--- config.mk ---
export PLATFORM = ihp-sg13g2
export DESIGN_NAME = sdram_cmd_sched
export DESIGN_NICKNAME = d
export VERILOG_FILES = /design/src/rtl/sdram_cmd_sched.sv
export SDC_FILE = /design/constraint.sdc
export NUM_CORES = 1
export LEC_CHECK = 0
export ABC_AREA = 1
export BUFFER_PORTS_ARGS = -buffer_cell sg13g2_buf_2
export CORE_ASPECT_RATIO = 1.5
export CORE_MARGIN = 20
export CORE_UTILIZATION = 44
export CTS_CLUSTER_DIAMETER = 50
export DETAILED_ROUTE_END_ITERATION = 10
export PLACE_DENSITY = 0.7
export REMOVE_ABC_BUFFERS = 1
export SETUP_SLACK_MARGIN = 0.1
export SYNTH_ARGS = -nofsm -noshare
export SYNTH_HDL_FRONTEND = slang
export SYNTH_SLANG_ARGS = --single-unit
--- constraint.sdc ---
create_clock -name clk -period 5.5 [get_ports clk]
set_input_delay 0.825 -clock clk [delete_from_list [all_inputs] [get_ports clk]]
set_output_delay 0.825 -clock clk [all_outputs]
set_load 0.03 [all_outputs]
--- src/rtl/sdram_cmd_sched.sv ---
// sdram_cmd_sched: two-requester round-robin scheduler that drives closed-page
// ACT -> READ/WRITE -> PRECHARGE sequences and periodic AUTO-REFRESH into the
// sdramc valid/ready command port.
module sdram_cmd_sched #(
    parameter int unsigned ADDR_WD      = 13,
    parameter int unsigned COL_WD       = 10,
    parameter int unsigned LEN_WD       = 12,
    parameter int unsigned REF_INTERVAL = 780,
    parameter logic [3:0]  CMD_ACT      = 4'd5,
    parameter logic [3:0]  CMD_RD       = 4'd6,
    parameter logic [3:0]  CMD_WR       = 4'd7,
    parameter logic [3:0]  CMD_PRE      = 4'd2,
    parameter logic [3:0]  CMD_REF      = 4'd1
) (
    input  logic                clk,
    input  logic                rst,
    input  logic                m0_valid,
    output logic                m0_ready,
    input  logic                m0_we,
    input  logic [1:0]          m0_ba,
    input  logic [ADDR_WD-1:0]  m0_row,
    input  logic [COL_WD-1:0]   m0_col,
    input  logic [LEN_WD-1:0]   m0_len,
    input  logic                m1_valid,
    output logic                m1_ready,
    input  logic                m1_we,
    input  logic [1:0]          m1_ba,
    input  logic [ADDR_WD-1:0]  m1_row,
    input  logic [COL_WD-1:0]   m1_col,
    input  logic [LEN_WD-1:0]   m1_len,
    output logic                gnt_id,
    output logic                busy,
    output logic                cmd_valid,
    output logic [3:0]          cmd,
    output logic [1:0]          cmd_ba,
    output logic [ADDR_WD-1:0]  row_addr,
    output logic [COL_WD-1:0]   col_addr,
    output logic [LEN_WD-1:0]   r_cmd_len,
    output logic [LEN_WD-1:0]   w_cmd_len,
    input  logic                cmd_ready,
    output logic                ref_miss
);

    localparam int unsigned CNT_WD = (REF_INTERVAL > 1) ? $clog2(REF_INTERVAL) : 1;

    typedef enum logic [2:0] {IDLE, REF, ACT, RW, PRE} state_t;

    state_t               state_q, state_d;
    logic                 cmd_valid_q, cmd_valid_d;
    logic [3:0]           cmd_q, cmd_d;
    logic [1:0]           cmd_ba_q, cmd_ba_d;
    logic [ADDR_WD-1:0]   row_addr_q, row_addr_d;
    logic [COL_WD-1:0]    col_addr_q, col_addr_d;
    logic [LEN_WD-1:0]    r_len_q, r_len_d;
    logic [LEN_WD-1:0]    w_len_q, w_len_d;
    logic                 gnt_id_q, gnt_id_d;
    logic                 busy_q, busy_d;
    logic                 ref_miss_q, ref_miss_d;
    logic                 ref_pend_q, ref_pend_d;
    logic [CNT_WD-1:0]    ref_cnt_q, ref_cnt_d;
    logic                 fav_q, fav_d;
    logic                 we_q, we_d;
    logic [1:0]           ba_q, ba_d;
    logic [ADDR_WD-1:0]   row_q, row_d;
    logic [COL_WD-1:0]    col_q, col_d;
    logic [LEN_WD-1:0]    len_q, len_d;

    logic ref_tc;
    logic ref_clr;
    logic fire;
    logic req_any;
    logic win1;

    // Arbitration: a lone requester wins, a tie goes to the favoured one
    always_comb begin
        win1    = (m0_valid && m1_valid) ? fav_q : m1_valid;
        req_any = (state_q == IDLE) && !ref_pend_q && (m0_valid || m1_valid);
        fire    = cmd_valid_q && cmd_ready;
        ref_tc  = (ref_cnt_q == CNT_WD'(REF_INTERVAL - 1));
    end

    assign m0_ready = req_any && !win1 && !rst;
    assign m1_ready = req_any && win1 && !rst;

    // Next-state, request latch, refresh bookkeeping and command fields
    always_comb begin
        state_d     = state_q;
        cmd_valid_d = cmd_valid_q;
        r_len_d     = r_len_q;
        w_len_d     = w_len_q;
        gnt_id_d    = gnt_id_q;
        fav_d       = fav_q;
        we_d        = we_q;
        ba_d        = ba_q;
        row_d       = row_q;
        col_d       = col_q;
        len_d       = len_q;
        ref_clr     = 1'b0;
        cmd_d       = '0;
        cmd_ba_d    = '0;
        row_addr_d  = '0;
        col_addr_d  = '0;

        case (state_q)
            IDLE: begin
                if (ref_pend_q) begin
                    state_d     = REF;
                    cmd_valid_d = 1'b1;
                end else if (req_any) begin
                    state_d     = ACT;
                    cmd_valid_d = 1'b1;
                    gnt_id_d    = win1;
                    fav_d       = ~win1;
                    we_d        = win1 ? m1_we  : m0_we;
                    ba_d        = win1 ? m1_ba  : m0_ba;
                    row_d       = win1 ? m1_row : m0_row;
                    col_d       = win1 ? m1_col : m0_col;
                    len_d       = win1 ? m1_len : m0_len;
                end
            end
            default: begin
                if (fire) begin
                    cmd_valid_d = 1'b0;
                    case (state_q)
                        REF: begin
                            state_d = IDLE;
                            ref_clr = 1'b1;
                        end
                        ACT: begin
                            state_d = RW;
                            if (we_q) w_len_d = len_q;
                            else      r_len_d = len_q;
                        end
                        RW:      state_d = PRE;
                        default: state_d = IDLE;
                    endcase
                end else begin
                    cmd_valid_d = 1'b1;
                end
            end
        endcase

        // Fields follow the state being entered so they are stable while waiting
        case (state_d)
            REF: cmd_d = CMD_REF;
            ACT: begin
                cmd_d      = CMD_ACT;
                cmd_ba_d   = ba_d;
                row_addr_d = row_d;
            end
            RW: begin
                cmd_d      = we_d ? CMD_WR : CMD_RD;
                cmd_ba_d   = ba_d;
                row_addr_d = row_d;
                col_addr_d = col_d;
            end
            PRE: begin
                cmd_d          = CMD_PRE;
                cmd_ba_d       = ba_d;
                row_addr_d     = row_d;
                row_addr_d[10] = 1'b1;
            end
            default: ;
        endcase

        busy_d     = (state_d != IDLE);
        ref_cnt_d  = ref_tc ? '0 : ref_cnt_q + CNT_WD'(1);
        ref_miss_d = ref_tc && ref_pend_q;
        ref_pend_d = ref_tc ? 1'b1 : (ref_clr ? 1'b0 : ref_pend_q);
    end

    // State and output registers
    always_ff @(posedge clk or posedge rst) begin
        if (rst) begin
            state_q     <= IDLE;
            cmd_valid_q <= 1'b0;
            cmd_q       <= '0;
            cmd_ba_q    <= '0;
            row_addr_q  <= '0;
            col_addr_q  <= '0;
            r_len_q     <= '0;
            w_len_q     <= '0;
            gnt_id_q    <= 1'b0;
            busy_q      <= 1'b0;
            ref_miss_q  <= 1'b0;
            ref_pend_q  <= 1'b0;
            ref_cnt_q   <= '0;
            fav_q       <= 1'b0;
            we_q        <= 1'b0;
            ba_q        <= '0;
            row_q       <= '0;
            col_q       <= '0;
            len_q       <= '0;
        end else begin
            state_q     <= state_d;
            cmd_valid_q <= cmd_valid_d;
            cmd_q       <= cmd_d;
            cmd_ba_q    <= cmd_ba_d;
            row_addr_q  <= row_addr_d;
            col_addr_q  <= col_addr_d;
            r_len_q     <= r_len_d;
            w_len_q     <= w_len_d;
            gnt_id_q    <= gnt_id_d;
            busy_q      <= busy_d;
            ref_miss_q  <= ref_miss_d;
            ref_pend_q  <= ref_pend_d;
            ref_cnt_q   <= ref_cnt_d;
            fav_q       <= fav_d;
            we_q        <= we_d;
            ba_q        <= ba_d;
            row_q       <= row_d;
            col_q       <= col_d;
            len_q       <= len_d;
        end
    end

    assign cmd_valid = cmd_valid_q;
    assign cmd       = cmd_q;
    assign cmd_ba    = cmd_ba_q;
    assign row_addr  = row_addr_q;
    assign col_addr  = col_addr_q;
    assign r_cmd_len = r_len_q;
    assign w_cmd_len = w_len_q;
    assign gnt_id    = gnt_id_q;
    assign busy      = busy_q;
    assign ref_miss  = ref_miss_q;

endmodule

==> flow_summary.toml, run 1 <==
[min_path]
holdPathEnd = "ref_cnt_q[1]"
hold_start = "ref_cnt_q[1]"
hold_path_depth = 1
min_path_type = "register to register"

[critical_path]
r2r_start = "state_q[1]"
r2r_end = "cmd_ba[1]"
start_kind = "input pin"
worstPathCellList = "buf_2 -> inv_1 -> a21oi_1 -> inv_1 -> nor2_2 -> inv_2 -> nor2_1 -> buf_2"
worstPathRequired_ns = 4.68
cp_max_fo = 4
r2r_cells = 9
worstSetupEndpointType = "output port"
slowest_delay_ns = 0.12
crit_type = "input pin to output port"
cp.arrival_ns = 1.35
cp_slowest_cell = "buf_2"
rrSetupSlack_ns = 3.92

[finish]
post-route-util_pct = 56.5
area_delta_synth_final_pct = 25.4
layout_commonest_cell = "buf_2"
fillCellCount = 1021
nNetsFinal = 739
drive_gt1_share_pct = 27.2
antenna_cells = 0
final_cell_mix = "138 x buf_2, 109 x dfrbpq_1, 79 x nor2b_1"

[placement]
routabilityCongestion = 0.574
pre_cts_slack_ns = 3.31
dp_hpwl_um = 13900
portBuffers = 138

[routing]
vias = 3593
drt-initial-drc-count = 150
wl_metal4_um = 135
ant_nets = 0
drt-total-wl_um = 17000
wl_metal2_um = 9130
wire_per_inst_um = 25.8
viasPerCell = 5.45
drc = 0
drt_first_pass_iters = 4
wl_metal3_um = 7730

[cts]
h-tree-depth = 4
hold_buffers = 0
cts_num_sinks = 109
clockBufferDepth = 2
cts_buffers = 17
cts_resized = 0
cts_tree = "done"
insertion_delay_ns = 0.29
cts_root_buf = "buf_8"
clkSlewWorstSetupHoldPaths_ns = 0.03
post-cts-setup-buffers = 0

[timing]
rsz0062_at_grt = "false"
skew_ns = 0.00620
slew_headroom_pct = 89.1
drv_slew = 0
fin_ws_ns = 3.32
fin_crit_ns = 2.18
worst_pin_slew_ns = 0.273
drv_fanout = 1
setup_viol = 0
tns_ns = 0
period_share_pct = 39.6
hold_viol = 0
hold_slack_ns = 0.279
max_freq_mhz = 460

[die]
die_y_um = 209
die_w_um = 153
ios = 140
die_area_um2 = 32000
row_count = 44
taps = 0
start_util_pct = 45.0
core-area_um2 = 18700

[pwr]
ir_drop_mv = 2.72
combPwrFrac_pct = 26.0
internal_power_mw = 2.23
p_seq_share_pct = 52.3
p_leak_nw = 575
p_per_area_nw_per_um2 = 286
pwr-share-clk_pct = 21.6
p_sw_share_pct = 26.2
p_sw_mw = 0.790

[global_route]
grt-ovfl-total = 0
grt_pass1_vias = 3833
grt_use_total_pct = 7.35
grt_pass1_wl_um = 26400
antenna_found_initial = 0
grt_max_degree = 17

[synth]
yosys-top-cells-area = "dfrbpq_1 64%, nor2b_1 8.5%, nand2_1 6.6%"
syn_area_per_cell_um2 = 17.6
yosysWarnings = 1
syn_area_um2 = 8410
yosysUniqueCellTypes = 25
yosysTopAreaCellShare_pct = 63.5
syn_inst = 478
synth-seq-cells = 109
synth_largest_area_cell = "dfrbpq_1"
ys_seq_area_share_pct = 63.5

[status]
violations = "max-fanout violations"
status = "finished with violations"

[flow_run]
drv_cap = 0
## critical path, delay by kind of cell
family	cells	cell delay, ns
and+or+nand+nor	2	0.13
buffers and inverters	5	0.34
AOI/OAI and AO/OA	1	0.06
## per-stage QoR
| step | power (mW) | cells | cell area, µm² |
|---|---|---|---|
| global placement | 2.37 | 639 | 9780 |
| detailed placement | 2.38 | 639 | 9780 |
| global route | 3.17 | 659 | 10500 |
| CTS | 3.04 | 659 | 10500 |
| floorplan | 2.09 | 460 | 8230 |
| finish | 3.02 | 659 | 10500 |
## Yosys cell counts
cell type,count
buf_8,2
nand4_1,1
nor2_1,12
xor2_1,1
nor3_2,2
o21ai_1,29
nor2_2,12
nand2_1,76
xnor2_1,2
nand3_1,16
nor3_1,26
a21oi_2,1
nor2b_1,79
tielo,1
dfrbpq_1,109
nor4_1,1
inv_1,57
inv_2,3
nand2b_1,3
buf_1,9
a21oi_1,19
nand2_2,6
a21o_1,1
buf_2,7
a22oi_1,3
## registers in the layout (all words and copies together) (netlist names), 2 cells and up
name       count
ba_q           2
cmd            3
cmd_ba         2
col_addr      10
col_q         10
len_q         12
r_cmd_len     12
ref_cnt_q     10
row_addr      13
row_q         13
state_q        3
w_cmd_len     12
## worst max path at each step
stage	to	startpoint	cells after the start	slack (ns)
after floorplan	ba_q[0]	rst	1	2.60
after global placement	m1_ready	m1_valid	8	3.31
after detailed placement	m1_ready	m1_valid	8	3.31
after CTS	m1_ready	m1_valid	8	3.31
after global routing	m1_ready	m1_valid	8	3.23
final	m1_ready	m1_valid	8	3.32
## power by group through the flow
| stage | combinational (mW) | sequential [mW] | clock, mW |
|---|---|---|---|
| after floorplan | 0.376 | 1.71 | 0 |
| final | 0.786 | 1.58 | 0.653 |
| after CTS | 0.796 | 1.58 | 0.663 |
| after global routing | 0.876 | 1.60 | 0.691 |
| after detailed placement | 0.794 | 1.59 | 0 |
| after global placement | 0.779 | 1.59 | 0 |
## cell families after synthesis
group	synth area share (%)
AO/OA/AOI/OAI	5.89
XOR/XNOR	0.518
buffers and inverters	6.04
flip-flops	63.5
other	0.0863
AND/OR/NAND/NOR	24.0
## per-layer routing
layer / vias to the layer above / GRT usage [%] / part of all wire, %
Metal4: 0 / 0 / 0.79
Metal5: - / 0 / 0
Metal3: 24 / 11.9 / 45
Metal1: 1940 / - / -
Metal2: 1629 / 18.2 / 54
## final cells by class
class | instances | area, µm² | area share, %
clock inverter | 3 | 16.3 | 0.155
multi-input combinational | 290 | 2550 | 24.2
inverter | 60 | 332 | 3.15
sequential | 109 | 5340 | 50.6
tie | 1 | 7.26 | 0.0688
clock buffer | 17 | 749 | 7.10
timing repair buffer | 179 | 1550 | 14.7
Power figures use the tool's default switching activity.
==> run 2: changes to the inputs <==
Clock period 5.5 ns to 2.03 ns, I/O delays scaled along.
==> flow_summary.toml, run 2 (synthesis results as in run 1) <==
[timing]
drv_fanout = 1
rsz0062_at_grt = "false"
tns_ns = 0
drv_slew = 0
period_share_pct = 81.7
fin_crit_ns = 1.66
skew_ns = 0.00561
setup_viol = 0
hold_viol = 0
worst_pin_slew_ns = 0.259
fin_ws_ns = 0.371
slew_headroom_pct = 89.7
max_freq_mhz = 603

[routing]
wl_metal3_um = 7820
drc = 0
viasPerCell = 5.36
drt_first_pass_iters = 4
ant_nets = 0
drt-initial-drc-count = 134
wl_metal4_um = 127
wire_per_inst_um = 25.2
wl_metal2_um = 8690
drt-total-wl_um = 16600
vias = 3537

[finish]
antenna_cells = 0
nNetsFinal = 740
finalNonFillerCells = 660
area_delta_synth_final_pct = 25.6
fin_area_um2 = 10600
final_cell_mix = "140 x buf_2, 109 x dfrbpq_1, 79 x nor2b_1"
drive_gt1_share_pct = 27.4
layout_commonest_cell = "buf_2"

[die]
row_count = 44
start_util_pct = 45.0
taps = 0
core-area_um2 = 18700
die_area_um2 = 32000
die_y_um = 209
die_w_um = 153
ios = 140

[critical_path]
cp_max_fo = 7
cp.arrival_ns = 1.35
crit_type = "register to output port"
r2r_start = "state_q[1]"
r2r_cells = 8
worstSetupEndpointType = "output port"
r2r_end = "col_addr[3]"
start_kind = "register"
worstPathRequired_ns = 1.73
rrSetupSlack_ns = 0.49

[status]
violations = "max-fanout violations"
status = "finished with violations"

[pwr]
p_leak_nw = 578
p_per_area_nw_per_um2 = 774
ir_drop_mv = 12.4

[placement]
placed_area_um2 = 9790
routabilityCongestion = 0.591
place_inst = 640
dp_hpwl_um = 13400
pre_cts_slack_ns = 0.460
portBuffers = 138

[cts]
post-cts-setup-buffers = 0
insertion_delay_ns = 0.29
clkSlewWorstSetupHoldPaths_ns = 0.03
cts_tree = "done"
cts_root_buf = "buf_8"
hold_buffers = 0
cts_resized = 0
h-tree-depth = 4
cts_num_sinks = 109
cts_buffers = 17
clockBufferDepth = 2

[min_path]
min_path_type = "input pin to register"
hold_path_depth = 3
holdPathEnd = "len_q[5]"
hold_start = "m0_len[5]"

[flow_run]
drv_cap = 0

[global_route]
grt_pass1_vias = 3962
grt_pass1_wl_um = 25900
grt_max_degree = 17
grt_use_total_pct = 7.19
grt-ovfl-total = 0
antenna_found_initial = 0
run 2: cell types whose count changed in the layout (fill, tap and decap cells not counted), sizes merged:
cell	change
buf	+1
run 2: how the worst max path moves through the flow:
stage	from	endpoint	slack (ns)	cells past startpoint
floorplan	rst	ba_q[0]	-0.35	1
global placement	state_q[1]	col_addr[3]	0.48	8
detailed placement	state_q[1]	col_addr[3]	0.46	8
CTS	state_q[1]	m0_ready	0.34	6
global route	state_q[1]	m0_ready	0.26	6
finish	state_q[1]	m0_ready	0.37	6
run 2: power by group:
group          total (mW)  internal [mW]  switching [mW]
clock                1.77           1.18           0.590
combinational        2.12          0.768            1.35
sequential           4.28           4.08           0.198
run 2: per-stage QoR:
stage               hold WS, ns  power (mW)  utilization [%]
detailed placement        0.274        6.44             52.4
global placement          0.273        6.40             52.4
floorplan                 0.259        5.66                -
finish                    0.196        8.17             56.5
global route              0.190        8.55             56.5
CTS                       0.182        8.23             56.5
run 2: per-layer routing:
layer   up-vias  GRT usage [%]  share of wire (%)
Metal4        2          0.338               0.76
Metal5        -              0              0.084
Metal2     1561           16.8                 52
Metal3       24           12.2                 47
Metal1     1950              -                  -
run 2: final cells by class:
class,count,area (µm²)
clock buffers,17,749
multi-input cells,290,2550
clock inverters,3,16.3
tie cells,1,7.26
inverters,60,332
fillers,1016,8120
repair buffers,180,1560
flip-flops and latches,109,5340
run 2: worst max-delay path, stage by stage (launching register included):
cell and delay [ns]:
dfrbpq_1 0.20, nor2_2 0.10, nand3_1 0.16, nor2_2 0.22
nand2_2 0.17, nor2_1 0.08, buf_2 0.13
==> run 3: changes to the inputs <==
Settings changed: PLACE_DENSITY 0.7 to 0.73.
Clock period 2.03 ns to 1.45 ns, I/O delays scaled along.
==> flow_summary.toml, run 3 (synthesis results as in run 1) <==
[status]
status = "finished with violations"
violations = "max-fanout violations"

[pwr]
combPwrFrac_pct = 28.6
p_leak_nw = 551
internal_power_mw = 8.75
ir_drop_mv = 19.7
pwr-share-clk_pct = 20.9
p_sw_share_pct = 26.4
p_sw_mw = 3.13
p_seq_share_pct = 50.5
p_per_area_nw_per_um2 = 1070

[min_path]
hold_start = "m0_len[9]"
min_path_type = "input pin to register"
hold_path_depth = 3
holdPathEnd = "len_q[9]"

[timing]
fin_ws_ns = 0.101
slew_headroom_pct = 89.4
setup_viol = 0
max_freq_mhz = 742
hold_slack_ns = 0.0913
fin_crit_ns = 1.35
worst_pin_slew_ns = 0.266
skew_ns = 0.0205
rsz0062_at_grt = "true"
drv_fanout = 1
hold_viol = 0
drv_slew = 0
period_share_pct = 93.0

[placement]
pre_cts_slack_ns = 0.0675
portBuffers = 138
placed_area_um2 = 9930
routabilityCongestion = 0.561
dp_hpwl_um = 13600

[critical_path]
rrSetupSlack_ns = 0.15
r2r_cells = 9
crit_type = "register to output port"
cp_max_fo = 4
r2r_end = "col_addr[9]"
cp.arrival_ns = 1.13
worstSetupEndpointType = "output port"
start_kind = "register"
r2r_start = "state_q[1]"
worstPathRequired_ns = 1.23

[cts]
clkSlewWorstSetupHoldPaths_ns = 0.03
clockBufferDepth = 2
cts_root_buf = "buf_8"
insertion_delay_ns = 0.31
h-tree-depth = 4
cts_tree = "done"
cts_num_sinks = 109
cts_buffers = 17

[routing]
drc = 0
wl_metal3_um = 7430
ant_nets = 0
viasPerCell = 5.37
wire_per_inst_um = 25.1
drt-initial-drc-count = 161
drt_first_pass_iters = 4
vias = 3687
drt-total-wl_um = 17200
dr.max_layer_used = "Metal4"
wl_metal2_um = 9510
wl_metal4_um = 287

[die]
core-area_um2 = 18700
die_y_um = 209
die_area_um2 = 32000
ios = 140
die_w_um = 153
row_count = 44
start_util_pct = 45.0
taps = 0

[global_route]
antenna_found_initial = 0
grt_pass1_wl_um = 26200
grt_max_degree = 17
grt-ovfl-total = 0
grt_pass1_vias = 3915
grt_use_total_pct = 7.32

[finish]
layout_commonest_cell = "buf_2"
drive_gt1_share_pct = 32.8
antenna_cells = 0
area_delta_synth_final_pct = 31.7
final_cell_mix = "151 x buf_2, 107 x dfrbpq_1, 77 x nor2b_1"
nNetsFinal = 767
fin_area_um2 = 11100

[flow_run]
drv_cap = 0
run 3: routing by layer:
metal,track usage [%],vias up
Metal1,-,1996
Metal2,18.7,1651
Metal3,11.4,40
Metal4,0,0
Metal5,0,-
run 3: area by class of cell:
type	instances	area (µm²)
Clock buffer	17	749
Tie cell	1	7.26
Fill cell	995	7600
Sequential cell	109	5340
Clock inverter	3	16.3
Multi-Input combinational cell	290	2650
Inverter	60	339
Timing Repair Buffer	207	1970
run 3: how the worst max path moves through the flow:
stage,endpoint,startpoint,cells after the start
2_1_floorplan,ba_q[0],rst,1
3_3_place_gp,col_addr[9],state_q[1],10
3_5_place_dp,row_q[5],state_q[1],8
4_1_cts,m0_ready,state_q[2],7
5_1_grt,m0_ready,state_q[1],7
6_report,m0_ready,state_q[1],7
run 3: power by group through the flow:
stage | clock [mW] | sequential [mW] | combinational [mW]
after CTS | 2.52 | 6.02 | 3.09
final | 2.48 | 6.01 | 3.40
after detailed placement | 0 | 6.04 | 3.05
after floorplan | 0 | 6.50 | 1.43
after global placement | 0 | 6.03 | 2.94
after global routing | 2.64 | 6.09 | 3.72
run 3: repair_timing:
| action | in CTS | in global routing |
|---|---|---|
| setup buffers | 4 | 16 |
| resized for setup | 4 | 43 |
| hold buffers | 0 | 0 |
| pin swaps | 3 | 7 |
| endpoints found under the setup margin | 14 | 55 |
run 3: metrics by stage:
| stage | total power [mW] | instances | TNS (ns) | utilization [%] |
|---|---|---|---|---|
| 3_3_place_gp | 8.98 | 647 | 0 | 53.2 |
| 4_1_cts | 11.6 | 671 | 0 | 57.5 |
| 6_report | 11.9 | 687 | 0 | 59.3 |
| 3_5_place_dp | 9.09 | 647 | 0 | 53.2 |
| 5_1_grt | 12.4 | 687 | -0.0163 | 59.3 |
| 2_1_floorplan | 7.92 | 460 | -94.48 | - |
run 3: worst max-delay path, cell delays in order (launching register included):
cell and delay [ns]:
dfrbpq_2 0.19, nor2_2 0.08, nand3_1 0.13, nor2_2 0.11, nand2_2 0.08, buf_8 0.09
nor2_2 0.06, buf_8 0.09
